File: config.mk
export PLATFORM = asap7
export DESIGN_NAME = k285_sync_controller
export DESIGN_NICKNAME = d
export VERILOG_FILES = /design/src/rtl/k285_sync_controller.sv
export SDC_FILE = /design/constraint.sdc
export NUM_CORES = 1
export LEC_CHECK = 0
export BUFFER_PORTS_ARGS = -buffer_cell BUFx4_ASAP7_75t_R
export CORE_MARGIN = 1
export CORE_UTILIZATION = 62
export CORNER = BC
export DETAILED_ROUTE_END_ITERATION = 10
export PLACE_DENSITY_LB_ADDON = 0.12
export SLEW_MARGIN = 10
export SYNTH_ARGS = -nofsm -noshare
export SYNTH_HDL_FRONTEND = slang
export SYNTH_SLANG_ARGS = --single-unit
File: constraint.sdc
# times in ps, capacitances in fF
create_clock -name clk -period 540 [get_ports clk]
set_input_delay 54 -clock clk [delete_from_list [all_inputs] [get_ports clk]]
set_output_delay 54 -clock clk [all_outputs]
set_load 0.5 [all_outputs]
File: src/rtl/k285_sync_controller.sv
// rtl/k285_sync_controller.sv - 8b/10b symbol-lock controller: comma acquisition, error-budget loss, symbol framing.
module k285_sync_controller #(
    parameter int SYMBOL_BITS      = 10,
    parameter int COMMAS_TO_LOCK   = 3,
    parameter int ERRORS_TO_UNLOCK = 4,
    parameter int GOOD_TO_FORGIVE  = 4
) (
    input  logic       clk,
    input  logic       rst,
    input  logic       enb,
    input  logic       esk285,
    input  logic       codeErr,
    output logic       lectura,
    output logic       sincronizado,
    output logic [2:0] estado,
    output logic [2:0] errCnt
);

    localparam int BW = (SYMBOL_BITS > 1) ? $clog2(SYMBOL_BITS) : 1;
    localparam logic [BW-1:0] BIT_LAST    = BW'(SYMBOL_BITS - 1);
    localparam logic [2:0]    COMMA_LOCK  = 3'(COMMAS_TO_LOCK);
    localparam logic [2:0]    ERR_UNLOCK  = 3'(ERRORS_TO_UNLOCK);
    localparam logic [2:0]    GOOD_FORGIVE = 3'(GOOD_TO_FORGIVE);

    typedef enum logic [2:0] {
        LOSS    = 3'd0,
        ACQUIRE = 3'd1,
        SYNC    = 3'd2
    } state_t;

    state_t        state_q, state_d;
    logic [BW-1:0] bit_cnt, bit_cnt_d;
    logic [2:0]    comma_cnt, comma_cnt_d;
    logic [2:0]    good_cnt, good_cnt_d;
    logic [2:0]    err_cnt, err_cnt_d;
    logic          at_last;
    logic          misaligned;
    logic          bad_sym;
    logic          lectura_d;
    logic [2:0]    comma_inc, good_inc, err_inc;

    // at_last is the boundary position; enb gating is applied at the register update
    assign at_last    = (bit_cnt == BIT_LAST);
    assign misaligned = esk285 && !at_last;
    assign bad_sym    = (at_last && codeErr) || misaligned;
    assign comma_inc  = comma_cnt + 3'd1;
    assign good_inc   = good_cnt + 3'd1;
    assign err_inc    = err_cnt + 3'd1;

    always_comb begin
        state_d     = state_q;
        bit_cnt_d   = at_last ? '0 : bit_cnt + BW'(1);
        comma_cnt_d = comma_cnt;
        good_cnt_d  = good_cnt;
        err_cnt_d   = err_cnt;

        case (state_q)
            LOSS: begin
                comma_cnt_d = '0;
                good_cnt_d  = '0;
                err_cnt_d   = '0;
                if (esk285) begin
                    bit_cnt_d   = '0;
                    comma_cnt_d = 3'd1;
                    state_d     = ACQUIRE;
                end
            end

            ACQUIRE: begin
                if (misaligned) begin
                    bit_cnt_d   = '0;
                    comma_cnt_d = 3'd1;
                end else if (at_last && codeErr) begin
                    state_d     = LOSS;
                    comma_cnt_d = '0;
                    good_cnt_d  = '0;
                    err_cnt_d   = '0;
                end else if (at_last && esk285) begin
                    comma_cnt_d = comma_inc;
                    if (comma_inc == COMMA_LOCK) begin
                        state_d    = SYNC;
                        good_cnt_d = '0;
                        err_cnt_d  = '0;
                    end
                end
            end

            SYNC: begin
                // framing is frozen here: a stray comma is charged as an error, never realigned
                if (bad_sym) begin
                    if (err_inc == ERR_UNLOCK) begin
                        state_d     = LOSS;
                        comma_cnt_d = '0;
                        good_cnt_d  = '0;
                        err_cnt_d   = '0;
                    end else begin
                        err_cnt_d  = err_inc;
                        good_cnt_d = '0;
                    end
                end else if (at_last) begin
                    if (good_inc == GOOD_FORGIVE) begin
                        good_cnt_d = '0;
                        err_cnt_d  = (err_cnt != 3'd0) ? err_cnt - 3'd1 : 3'd0;
                    end else begin
                        good_cnt_d = good_inc;
                    end
                end
            end

            default: begin
                state_d     = LOSS;
                comma_cnt_d = '0;
                good_cnt_d  = '0;
                err_cnt_d   = '0;
            end
        endcase
    end

    assign lectura_d = enb && at_last && (state_d == SYNC);

    always_ff @(posedge clk or posedge rst) begin
        if (rst) begin
            state_q      <= LOSS;
            bit_cnt      <= '0;
            comma_cnt    <= '0;
            good_cnt     <= '0;
            err_cnt      <= '0;
            lectura      <= 1'b0;
            sincronizado <= 1'b0;
        end else begin
            lectura <= lectura_d;
            if (enb) begin
                state_q      <= state_d;
                bit_cnt      <= bit_cnt_d;
                comma_cnt    <= comma_cnt_d;
                good_cnt     <= good_cnt_d;
                err_cnt      <= err_cnt_d;
                sincronizado <= (state_d == SYNC);
            end
        end
    end

    assign estado = state_q;
    assign errCnt = err_cnt;

endmodule

==> results.toml, run 1 <==
[outcome]
status = "completed"

[cts]
clkTransAtPathRegs_ps = 21
clock_latency_ps = 32
htreeDepth = 1
hold_buffers = 0
cts_buffer_depth = 2
root_buffer = "BUFx2"
postCtsSetupBuffers = 0
tritoncts = "built"
cts_sinks = 16
numCtsBuffers = 3
cts-resized-gates = 0

[worst_setup_path]
crit_type = "flop to flop"
crit_path_top_delay_cell = "AND4x1"
cpLargestDelayFamily = "simple AND/OR/NAND/NOR gates"
start_kind = "flop"
rrSetupSlack_ps = 309
critPathMaxStageDelay_ps = 54
required_ps = 560
r2r_cells = 6
critPathCapture = "errCnt[1]$_DFFE_PP0P_"
startpoint = "bit_cnt[0]$_DFFE_PP0P_"
crit_cells = 6
r2r-end = "errCnt[1]$_DFFE_PP0P_"
path_cells = "INVx1 > AND4x1 > OA21x2 > XNOR2x2 > NAND2x1 > AO32x1"
r2r_start = "bit_cnt[0]$_DFFE_PP0P_"
crit_buf_inv = 1
worstSetupEndpointType = "flop"
cp_max_fo = 12
worstPathArrival_ps = 250

[floorplanning]
start_util_pct = 65.06
die-area_sq_um = 49.84
die_h_microns = 7.060
core_area_sq_um = 24.41
ios = 13
die_w_microns = 7.060
row_count = 18

[detailed_routing]
wl_m4_microns = 30
drt-m2-wl_microns = 96
wl_m3_microns = 136
routed_wl_microns = 271
num_vias = 1213
dr.pass1.iters = 4
post-route-drc-count = 0
avgViaCountPerCell = 6.592
drt-initial-drc-count = 59
wl_per_cell_microns = 1.473
ant_nets = 0

[yosys]
ys_async_sr_fraction_pct = 100.0
synthCells = 125
syn_avg_cell_area_sq_um = 0.1270
netlist-cell-type-count = 30
synth_seq_area_share_pct = 38.20
syn_area_sq_um = 15.88
ys.flop_type = "DFFASRHQNx1"
yosysWarnings = 1
synth_seq_cells = 16

[timing]
fin_crit_ps = 230.8
finalCritPeriodShare_pct = 42.73
slew_headroom_pct = 69.91
fmax_ghz = 4.333
setup_viol = 0
clock_skew_ps = 2.101
rsz0062_at_grt = "false"
hold_viol = 0
setup_tns_ps = 0
worst_slew_pin_slew_ps = 96.29
whs_ps = 37.02
final_max_slew_viol_count = 0

[global_route]
grt_pass1_vias = 1095
grt_pass1_wl_microns = 456
grt_max_degree = 17
grtUsageTotal_pct = 7.102
grt_overflow = 0

[pwr]
total_power_uw = 197.0
vdd_drop_max_mv = 3.649
power_density_nw_per_um2 = 10660
p_leak_uw = 0.009172

[layout]
num_antenna_cells = 0
fillerInstances = 130
nNetsFinal = 154
layout-drive-gt1-share_pct = 28.38
areaGrowthSynthToFinish_pct = 16.34

[min_path]
min_path_cells = 1
min_path_type = "flop to flop"

[flow_run]
timing.max_cap.violations = 0

[place]
gp_congestion = 0.5000
port_buffers = 11
dp_hpwl_microns = 211.3
state kept, by name (all words and copies together), names as in the netlist:
signal,count
errCnt,3
good_cnt,3
sincronizado,1
lectura,1
bit_cnt,4
comma_cnt,3
estado,1
area by class of cell:
type / count / area, sq um / area share, %
Clock buffer: 4 / 0.3937 / 2.131
Tie cell: 17 / 0.7436 / 4.025
Timing Repair Buffer: 11 / 1.123 / 6.077
Inverter: 19 / 0.8602 / 4.657
Tap cell: 36 / 1.050 / 5.683
Multi-Input combinational cell: 81 / 8.238 / 44.59
Sequential cell: 16 / 6.065 / 32.83
Yosys cell counts (4+ instances only):
cell type | count | area share (%)
AND3x1 | 7 | 3.9
AND2x2 | 6 | 3.3
OA211x2 | 4 | 2.9
BUFx2 | 5 | 2.3
OR3x1 | 6 | 3.3
OA21x2 | 6 | 3.9
DFFASRHQNx1 | 16 | 38
AND4x1 | 4 | 2.6
NAND2x1 | 6 | 3.3
AOI21x1 | 6 | 4.4
OAI21x1 | 4 | 2.9
INVx1 | 17 | 4.7
AO21x1 | 12 | 6.6
logic make-up (layout without fill, tap and decap cells):
group                     Yosys count  count (layout)  synth area share (%)
and+or+nand+nor                    41              41                 24.61
AOI/OAI and AO/OA                  39              39                 26.26
buffers and inverters              26              34                 9.366
DFF                                16              16                 38.20
other                               2              17                0.5510
xor gates and xnor gates            1               1                 1.010
metal layers:
layer | up-vias | part of all wire [%] | track usage, %
M6 | 0 | 0 | 0
M4 | 11 | 11 | 2.421
M5 | 0 | 3.0 | 2.304
M7 | - | 0 | 0
M3 | 92 | 50 | 14.29
M1 | 466 | - | -
M2 | 644 | 35 | 15.83
worst min-delay path by stage:
stage | start | to
CTS | good_cnt[2]$_DFFE_PP0P_ | good_cnt[2]$_DFFE_PP0P_
global route | good_cnt[2]$_DFFE_PP0P_ | good_cnt[2]$_DFFE_PP0P_
global placement | good_cnt[2]$_DFFE_PP0P_ | good_cnt[2]$_DFFE_PP0P_
detailed placement | good_cnt[2]$_DFFE_PP0P_ | good_cnt[2]$_DFFE_PP0P_
floorplan | good_cnt[2]$_DFFE_PP0P_ | good_cnt[2]$_DFFE_PP0P_
finish | good_cnt[2]$_DFFE_PP0P_ | good_cnt[2]$_DFFE_PP0P_
cells in the final DEF (no fill, tap or decap):
| master | synthesis | final |
|---|---|---|
| AND4x2 | 1 | 1 |
| AO21x2 | 2 | 2 |
| AO32x1 | 3 | 3 |
| DFFASRHQNx1 | 16 | 16 |
| AO21x1 | 12 | 12 |
| TIEHIx1 | 1 | 16 |
| NAND2x1 | 6 | 6 |
| OA21x2 | 6 | 6 |
| OR4x1 | 2 | 2 |
| OR5x1 | 1 | 1 |
| OAI21x1 | 4 | 4 |
| OA211x2 | 4 | 4 |
| AND2x2 | 6 | 6 |
| AO221x2 | 2 | 2 |
| INVx1 | 17 | 17 |
| OR3x1 | 6 | 6 |
| BUFx8 | 0 | 1 |
| AOI21x1 | 6 | 6 |
| INVx2 | 2 | 2 |
| NOR2x1 | 2 | 2 |
| XNOR2x2 | 1 | 1 |
| AND5x1 | 2 | 2 |
| BUFx4 | 0 | 11 |
| NOR3x1 | 1 | 1 |
| TIELOx1 | 1 | 1 |
| BUFx2 | 5 | 3 |
| OR2x2 | 2 | 2 |
| OR3x4 | 1 | 1 |
| AND3x1 | 7 | 7 |
| AND4x1 | 4 | 4 |
where the power goes:
| part | internal, uW | leakage (uW) | total, uW | switching, uW |
|---|---|---|---|---|
| Clock | 15.8 | 0.000283 | 30.1 | 14.3 |
| Combinational | 49.3 | 0.00718 | 95.8 | 46.5 |
| Sequential | 51.6 | 0.00171 | 71.1 | 19.5 |
through the flow:
stage	util, %	worst slack (ps)	cell area, sq um	cells
floorplan	-	336.5	16.53	140
finish	75.69	309.2	18.47	184
CTS	75.69	310.8	18.47	184
global route	75.69	303.0	18.47	184
global placement	74.07	311.7	18.08	180
detailed placement	74.07	309.5	18.08	180
worst register-to-register path, delay by kind of cell (launching register included):
kind                   cells  stage delay [ps]
flip-flops                 1               53
XOR/XNOR                   1               29
AO/OA/AOI/OAI              2               56
AND/OR/NAND/NOR            2               62
buffers and inverters      1               19
Note: power is estimated with default switching activity, not from simulation.
==> run 2: changes to the inputs <==
--- a/config.mk
+++ b/config.mk
@@ -5,9 +5,10 @@
 export SDC_FILE = /design/constraint.sdc
 export NUM_CORES = 1
 export LEC_CHECK = 0
+export ABC_AREA = 1
 export BUFFER_PORTS_ARGS = -buffer_cell BUFx4_ASAP7_75t_R
 export CORE_MARGIN = 1
-export CORE_UTILIZATION = 62
+export CORE_UTILIZATION = 58
 export CORNER = BC
 export DETAILED_ROUTE_END_ITERATION = 10
 export PLACE_DENSITY_LB_ADDON = 0.12
==> constraint.sdc (replaced) <==
# times in ps, capacitances in fF
create_clock -name clk -period 230 [get_ports clk]
set_input_delay 23 -clock clk [delete_from_list [all_inputs] [get_ports clk]]
set_output_delay 23 -clock clk [all_outputs]
set_load 0.5 [all_outputs]
==> run 2 against run 1 <==
  * Routed wire length up 5.5%
  * Sequential power up 55%
  * Clock skew up 0.33 ps
  * Cell count up 8.7%
  * Setup slack worse by 280 ps
  * Register-to-register slack worse by 280 ps
  * First-iteration DRC count down 86%
  * Critical path depth up 1
  * Fmax up 17%
  * Highest routed layer unchanged
  * Non-clock buffer count unchanged
  * Total power up 46%
==> results.toml, run 2 <==
[detailed_routing]
wl_m3_microns = 153
top_layer_used = "M5"
wl_m4_microns = 20
avgViaCountPerCell = 5.935
num_vias = 1187
routed_wl_microns = 286
drt-initial-drc-count = 8
ant_nets = 0
post-route-drc-count = 0
wl_per_cell_microns = 1.430
dr.pass1.iters = 2
drt-m2-wl_microns = 105

[pwr]
pwr-share-seq_pct = 38.3
power_density_nw_per_um2 = 14110
switching_share_pct = 39.99
combPwrFrac_pct = 37.1
pwr-share-clk_pct = 24.6
p_leak_uw = 0.01031
p_sw_uw = 114.9
vdd_drop_max_mv = 7.274
cellInternalPower_uw = 172.3

[timing]
final_max_slew_viol_count = 0
whs_ps = 15.73
slew_headroom_pct = 69.22
fin_crit_ps = 196.7
setup_slack_ps = 33.30
worst_slew_pin_slew_ps = 98.49
fmax_ghz = 5.084
hold_viol = 0
rsz0062_at_grt = "false"
setup_viol = 0
setup_tns_ps = 0
clock_skew_ps = 2.435
finalCritPeriodShare_pct = 85.52

[place]
post-place-ws_ps = 36.99
placed_cells = 196
dp_hpwl_microns = 246.4
port_buffers = 11
gp_congestion = 0.4893

[yosys]
ys_async_sr_fraction_pct = 100.0
ys_top_cells_by_count = "18 x INVx1, 18 x OAI21x1, 16 x DFFASRHQNx1, 15 x NAND2x1, 13 x NOR2x1"
ys.flop_type = "DFFASRHQNx1"
synth_seq_cells = 16
synth_top_area_share_pct = 35.08
syn_area_sq_um = 17.29
synth_top_area_cell = "DFFASRHQNx1"
netlist-cell-type-count = 26
synthCells = 135
yosys-top-cells-area = "DFFASRHQNx1 35%, OAI21x1 12%, NAND2x1 7.6%, NOR2x1 6.6%, AOI21x1 6.1%"
syn_avg_cell_area_sq_um = 0.1281
synth_seq_area_share_pct = 35.08
yosysWarnings = 1

[global_route]
grt_overflow = 0
grt_max_degree = 17
grt_pass1_vias = 1140
grt_pass1_wl_microns = 502
grtUsageTotal_pct = 6.806

[worst_setup_path]
crit_type = "flop to flop"
start_kind = "flop"
worstPathArrival_ps = 216
worstSetupEndpointType = "flop"
r2r_cells = 7
startpoint = "bit_cnt[1]$_DFFE_PP0P_"
rrSetupSlack_ps = 33
cp_max_fo = 5
critPathCapture = "good_cnt[1]$_DFFE_PP0P_"
r2r_start = "bit_cnt[1]$_DFFE_PP0P_"
required_ps = 249
r2r-end = "good_cnt[1]$_DFFE_PP0P_"

[cts]
tritoncts = "built"
clock_latency_ps = 32
clkTransAtPathRegs_ps = 21
postCtsSetupBuffers = 0
cts_sinks = 16
hold_buffers = 0
numCtsBuffers = 3
htreeDepth = 1
cts_buffer_depth = 2
root_buffer = "BUFx2"
cts-resized-gates = 0

[flow_run]
timing.max_cap.violations = 0

[floorplanning]
core_area_sq_um = 27.70
die_h_microns = 7.460
row_count = 19
die-area_sq_um = 55.65
die_w_microns = 7.460
ios = 13
start_util_pct = 62.42

[layout]
finalNonFillerCells = 200
largest_reg_flops = 4
max_flop_register = "bit_cnt"
final_util_pct = 73.47
multi_input_area_sq_um = 9.667
mostFrequentLayoutCells = "18 x INVx1, 18 x OAI21x1, 16 x DFFASRHQNx1, 16 x TIEHIx1, 15 x NAND2x1"
num_antenna_cells = 0
fillerInstances = 176
layout-drive-gt1-share_pct = 25.93
final-seq-area_sq_um = 6.065
areaGrowthSynthToFinish_pct = 17.71
nNetsFinal = 168

[min_path]
min_path_type = "input port to flop"

[outcome]
status = "completed"
==> run 2: changes by cell type after synthesis, sizes merged, moves of 6 or more <==
cell	delta
NAND2	+12
OR3	-6
NOR2	+15
AO21	-8
OAI21	+14
INV	+6
==> run 2: how the worst min path moves through the flow <==
stage,cells past startpoint,start,end
6_report,3,enb,lectura$_DFF_PP0_
5_1_grt,3,enb,estado[0]$_DFFE_PP0P_
4_1_cts,3,enb,lectura$_DFF_PP0_
3_5_place_dp,1,errCnt[2]$_DFFE_PP0P_,errCnt[2]$_DFFE_PP0P_
3_3_place_gp,1,errCnt[2]$_DFFE_PP0P_,errCnt[2]$_DFFE_PP0P_
2_1_floorplan,1,rst,bit_cnt[0]$_DFFE_PP0P_
==> run 2: metrics by stage <==
step                      power (uW)  instance area, sq um
after floorplan                202.3                 17.95
after global placement         216.3                 19.96
after detailed placement       218.8                 19.96
after CTS                      287.9                 20.35
after global routing           296.9                 20.35
final                          287.2                 20.35
==> run 2: kinds of logic (layout without fill, tap and decap cells) <==
| family | count (synthesis) | after routing | synth area share, % |
|---|---|---|---|
| compound gates | 40 | 40 | 25.72 |
| xor+xnor | 2 | 2 | 1.855 |
| flops | 16 | 16 | 35.08 |
| simple gates | 47 | 47 | 28.33 |
| buf+inv | 28 | 40 | 8.516 |
| other cells | 2 | 17 | 0.5059 |
==> run 2: power by group through the flow <==
stage	Combinational, uW	Clock [uW]	Sequential [uW]
2_1_floorplan	92.3	0	110
3_3_place_gp	105	0	112
3_5_place_dp	106	0	112
4_1_cts	107	71.1	110
5_1_grt	112	73.8	111
6_report	107	70.8	110
==> run 2: layer usage <==
layer,vias to the layer above,GRT usage (%)
M5,0,2.143
M3,61,14.37
M6,0,0
M1,463,-
M2,650,14.95
M7,-,0
M4,13,1.594
==> run 2: worst max-delay path: stages (launching register included) <==
cell         delay (ps)
DFFASRHQNx1          59
INVx2                15
NOR2x2               13
NAND2x1              21
OAI21x1              15
OAI21x1              28
NOR2x2               17
AOI21x1              12
==> run 2: final cells by class <==
| cell class | count | area share, % |
|---|---|---|
| tap | 38 | 5.444 |
| tie | 17 | 3.653 |
| clock buffer | 4 | 1.934 |
| inverter | 25 | 6.160 |
| timing repair buffer | 11 | 5.516 |
| sequential | 16 | 29.80 |
| multi-input combinational | 89 | 47.49 |
==> run 3: changes to the inputs <==
--- a/config.mk
+++ b/config.mk
@@ -8,7 +8,7 @@
 export ABC_AREA = 1
 export BUFFER_PORTS_ARGS = -buffer_cell BUFx4_ASAP7_75t_R
 export CORE_MARGIN = 1
-export CORE_UTILIZATION = 58
+export CORE_UTILIZATION = 40
 export CORNER = BC
 export DETAILED_ROUTE_END_ITERATION = 10
 export PLACE_DENSITY_LB_ADDON = 0.12
==> constraint.sdc (replaced) <==
# times in ps, capacitances in fF
create_clock -name clk -period 225 [get_ports clk]
set_input_delay 22.5 -clock clk [delete_from_list [all_inputs] [get_ports clk]]
set_output_delay 22.5 -clock clk [all_outputs]
set_load 0.5 [all_outputs]
==> run 3 against run 2 <==
  * Setup slack worse by 4.8 ps
  * Routed wire length up 3.1%
  * Fmax up 0.11%
  * Die area up 32%
  * Sequential power about the same
  * Non-clock buffer count up 1
  * Total power up 3.6%
  * Sequential cell count unchanged
  * Clock skew down 0.14 ps
  * Utilization down 25 points
  * Sequential share of layout area down 0.54 points
  * Critical path depth up 1
==> results.toml, run 3 (synthesized netlist as in run 2, its figures left out) <==
[timing]
hold_viol = 0
whs_ps = 15.61
fin_crit_ps = 196.5
finalCritPeriodShare_pct = 87.33
fmax_ghz = 5.089
clock_skew_ps = 2.299
rsz0062_at_grt = "false"
setup_tns_ps = 0
final_max_slew_viol_count = 0
worst_slew_pin_slew_ps = 101.9
slew_headroom_pct = 68.17
setup_slack_ps = 28.51
setup_viol = 0

[detailed_routing]
post-route-drc-count = 0
drt-initial-drc-count = 5
dr.pass1.iters = 2
wl_m4_microns = 17
routed_wl_microns = 295
top_layer_used = "M5"
wl_per_cell_microns = 1.398
ant_nets = 0
num_vias = 1187
avgViaCountPerCell = 5.626
drt-m2-wl_microns = 119
wl_m3_microns = 148

[cts]
cts_buffer_depth = 2
root_buffer = "BUFx2"
numCtsBuffers = 3
cts-resized-gates = 0
hold_buffers = 0
cts_sinks = 16
htreeDepth = 1
tritoncts = "built"
clkTransAtPathRegs_ps = 22
clock_latency_ps = 33
postCtsSetupBuffers = 0

[layout]
max_flop_register = "bit_cnt"
nNetsFinal = 169
layout-drive-gt1-share_pct = 26.38
areaGrowthSynthToFinish_pct = 19.90
num_antenna_cells = 0
fillerInstances = 258
largest_reg_flops = 4
mostFrequentLayoutCells = "18 x INVx1, 18 x OAI21x1, 16 x DFFASRHQNx1, 16 x TIEHIx1, 15 x NAND2x1"
stdcell_area_sq_um = 20.73

[worst_setup_path]
crit_type = "flop to flop"
crit_path_top_delay_cell = "DFFASRHQNx1"
critPathMaxStageDelay_ps = 64
crit_cells = 8
r2r_start = "bit_cnt[0]$_DFFE_PP0P_"
cpLargestDelayFamily = "flip-flops"
startpoint = "bit_cnt[0]$_DFFE_PP0P_"
rrSetupSlack_ps = 29
path_cells = "INVx4 > NAND2x2 > OAI21x1 > NAND2x2 > AOI21x1 > INVx3 > NAND2x2 > OAI21x1"
cpMostUsedCell = "NAND2x2"
worstPathArrival_ps = 217
r2r-end = "comma_cnt[1]$_DFFE_PP0P_"
crit_buf_inv = 2
start_kind = "flop"
r2r_cells = 8
worstSetupEndpointType = "flop"
cp_max_fo = 8
required_ps = 246
critPathCapture = "comma_cnt[1]$_DFFE_PP0P_"

[place]
gp_congestion = 0.4950
dp_hpwl_microns = 245.1
dpl-instance-area_sq_um = 20.34
port_buffers = 11
post-place-ws_ps = 31.63

[floorplanning]
row_count = 24
core_area_sq_um = 42.34
start_util_pct = 40.84
die_h_microns = 8.574
die-area_sq_um = 73.51
die_w_microns = 8.574
ios = 13

[flow_run]
timing.max_cap.violations = 0

[global_route]
grtUsageTotal_pct = 5.474
grt_pass1_vias = 1128
grt_pass1_wl_microns = 519
grt_max_degree = 17
grt_overflow = 0

[min_path]
min_path_type = "input port to async pin"

[pwr]
vdd_drop_max_mv = 2.939
p_leak_uw = 0.01039
power_density_nw_per_um2 = 14340

[outcome]
status = "completed"
run 3: changes by cell type in the layout (fill, tap and decap cells not counted), sizes merged:
| cell | delta |
|---|---|
| BUF | +1 |
run 3: metal layers:
metal / GRT usage [%] / vias to the layer above
M4: 1.317 / 12
M1: - / 465
M3: 10.72 / 37
M2: 12.32 / 673
M7: 0 / -
M6: 0 / 0
M5: 2.241 / 0
run 3: layout make-up:
cell class                      count  area [sq um]  area share, %
Timing Repair Buffer               12         1.210          5.837
Clock buffer                        4        0.3937          1.899
Tap cell                           48         1.400          6.751
Tie cell                           17        0.7436          3.586
Inverter                           25         1.254          6.048
Sequential cell                    16         6.065          29.25
Multi-Input combinational cell     89         9.667          46.62
run 3: how the worst min path moves through the flow:
| stage | end | cells past startpoint | slack, ps | start |
|---|---|---|---|---|
| 5_1_grt | estado[0]$_DFFE_PP0P_ | 3 | 16 | enb |
| 2_1_floorplan | bit_cnt[0]$_DFFE_PP0P_ | 1 | 30 | rst |
| 3_3_place_gp | errCnt[2]$_DFFE_PP0P_ | 1 | 37 | errCnt[2]$_DFFE_PP0P_ |
| 6_report | good_cnt[1]$_DFFE_PP0P_ | 2 | 16 | rst |
| 3_5_place_dp | errCnt[2]$_DFFE_PP0P_ | 1 | 38 | errCnt[2]$_DFFE_PP0P_ |
| 4_1_cts | estado[0]$_DFFE_PP0P_ | 3 | 15 | enb |
run 3: metrics by stage:
stage	cells	utilization, %	power (uW)
after detailed placement	207	48.04	225.8
after floorplan	150	-	206.8
after global routing	211	48.97	308.8
after CTS	211	48.97	300.3
final	211	48.97	297.4
after global placement	207	48.04	225.4
run 3: where the power goes:
group          total (uW)  internal [uW]  leakage [uW]  switching, uW
sequential            111           92.1       0.00169           18.5
combinational         112           47.8       0.00842           64.4
clock                74.5           38.0      0.000283           36.5
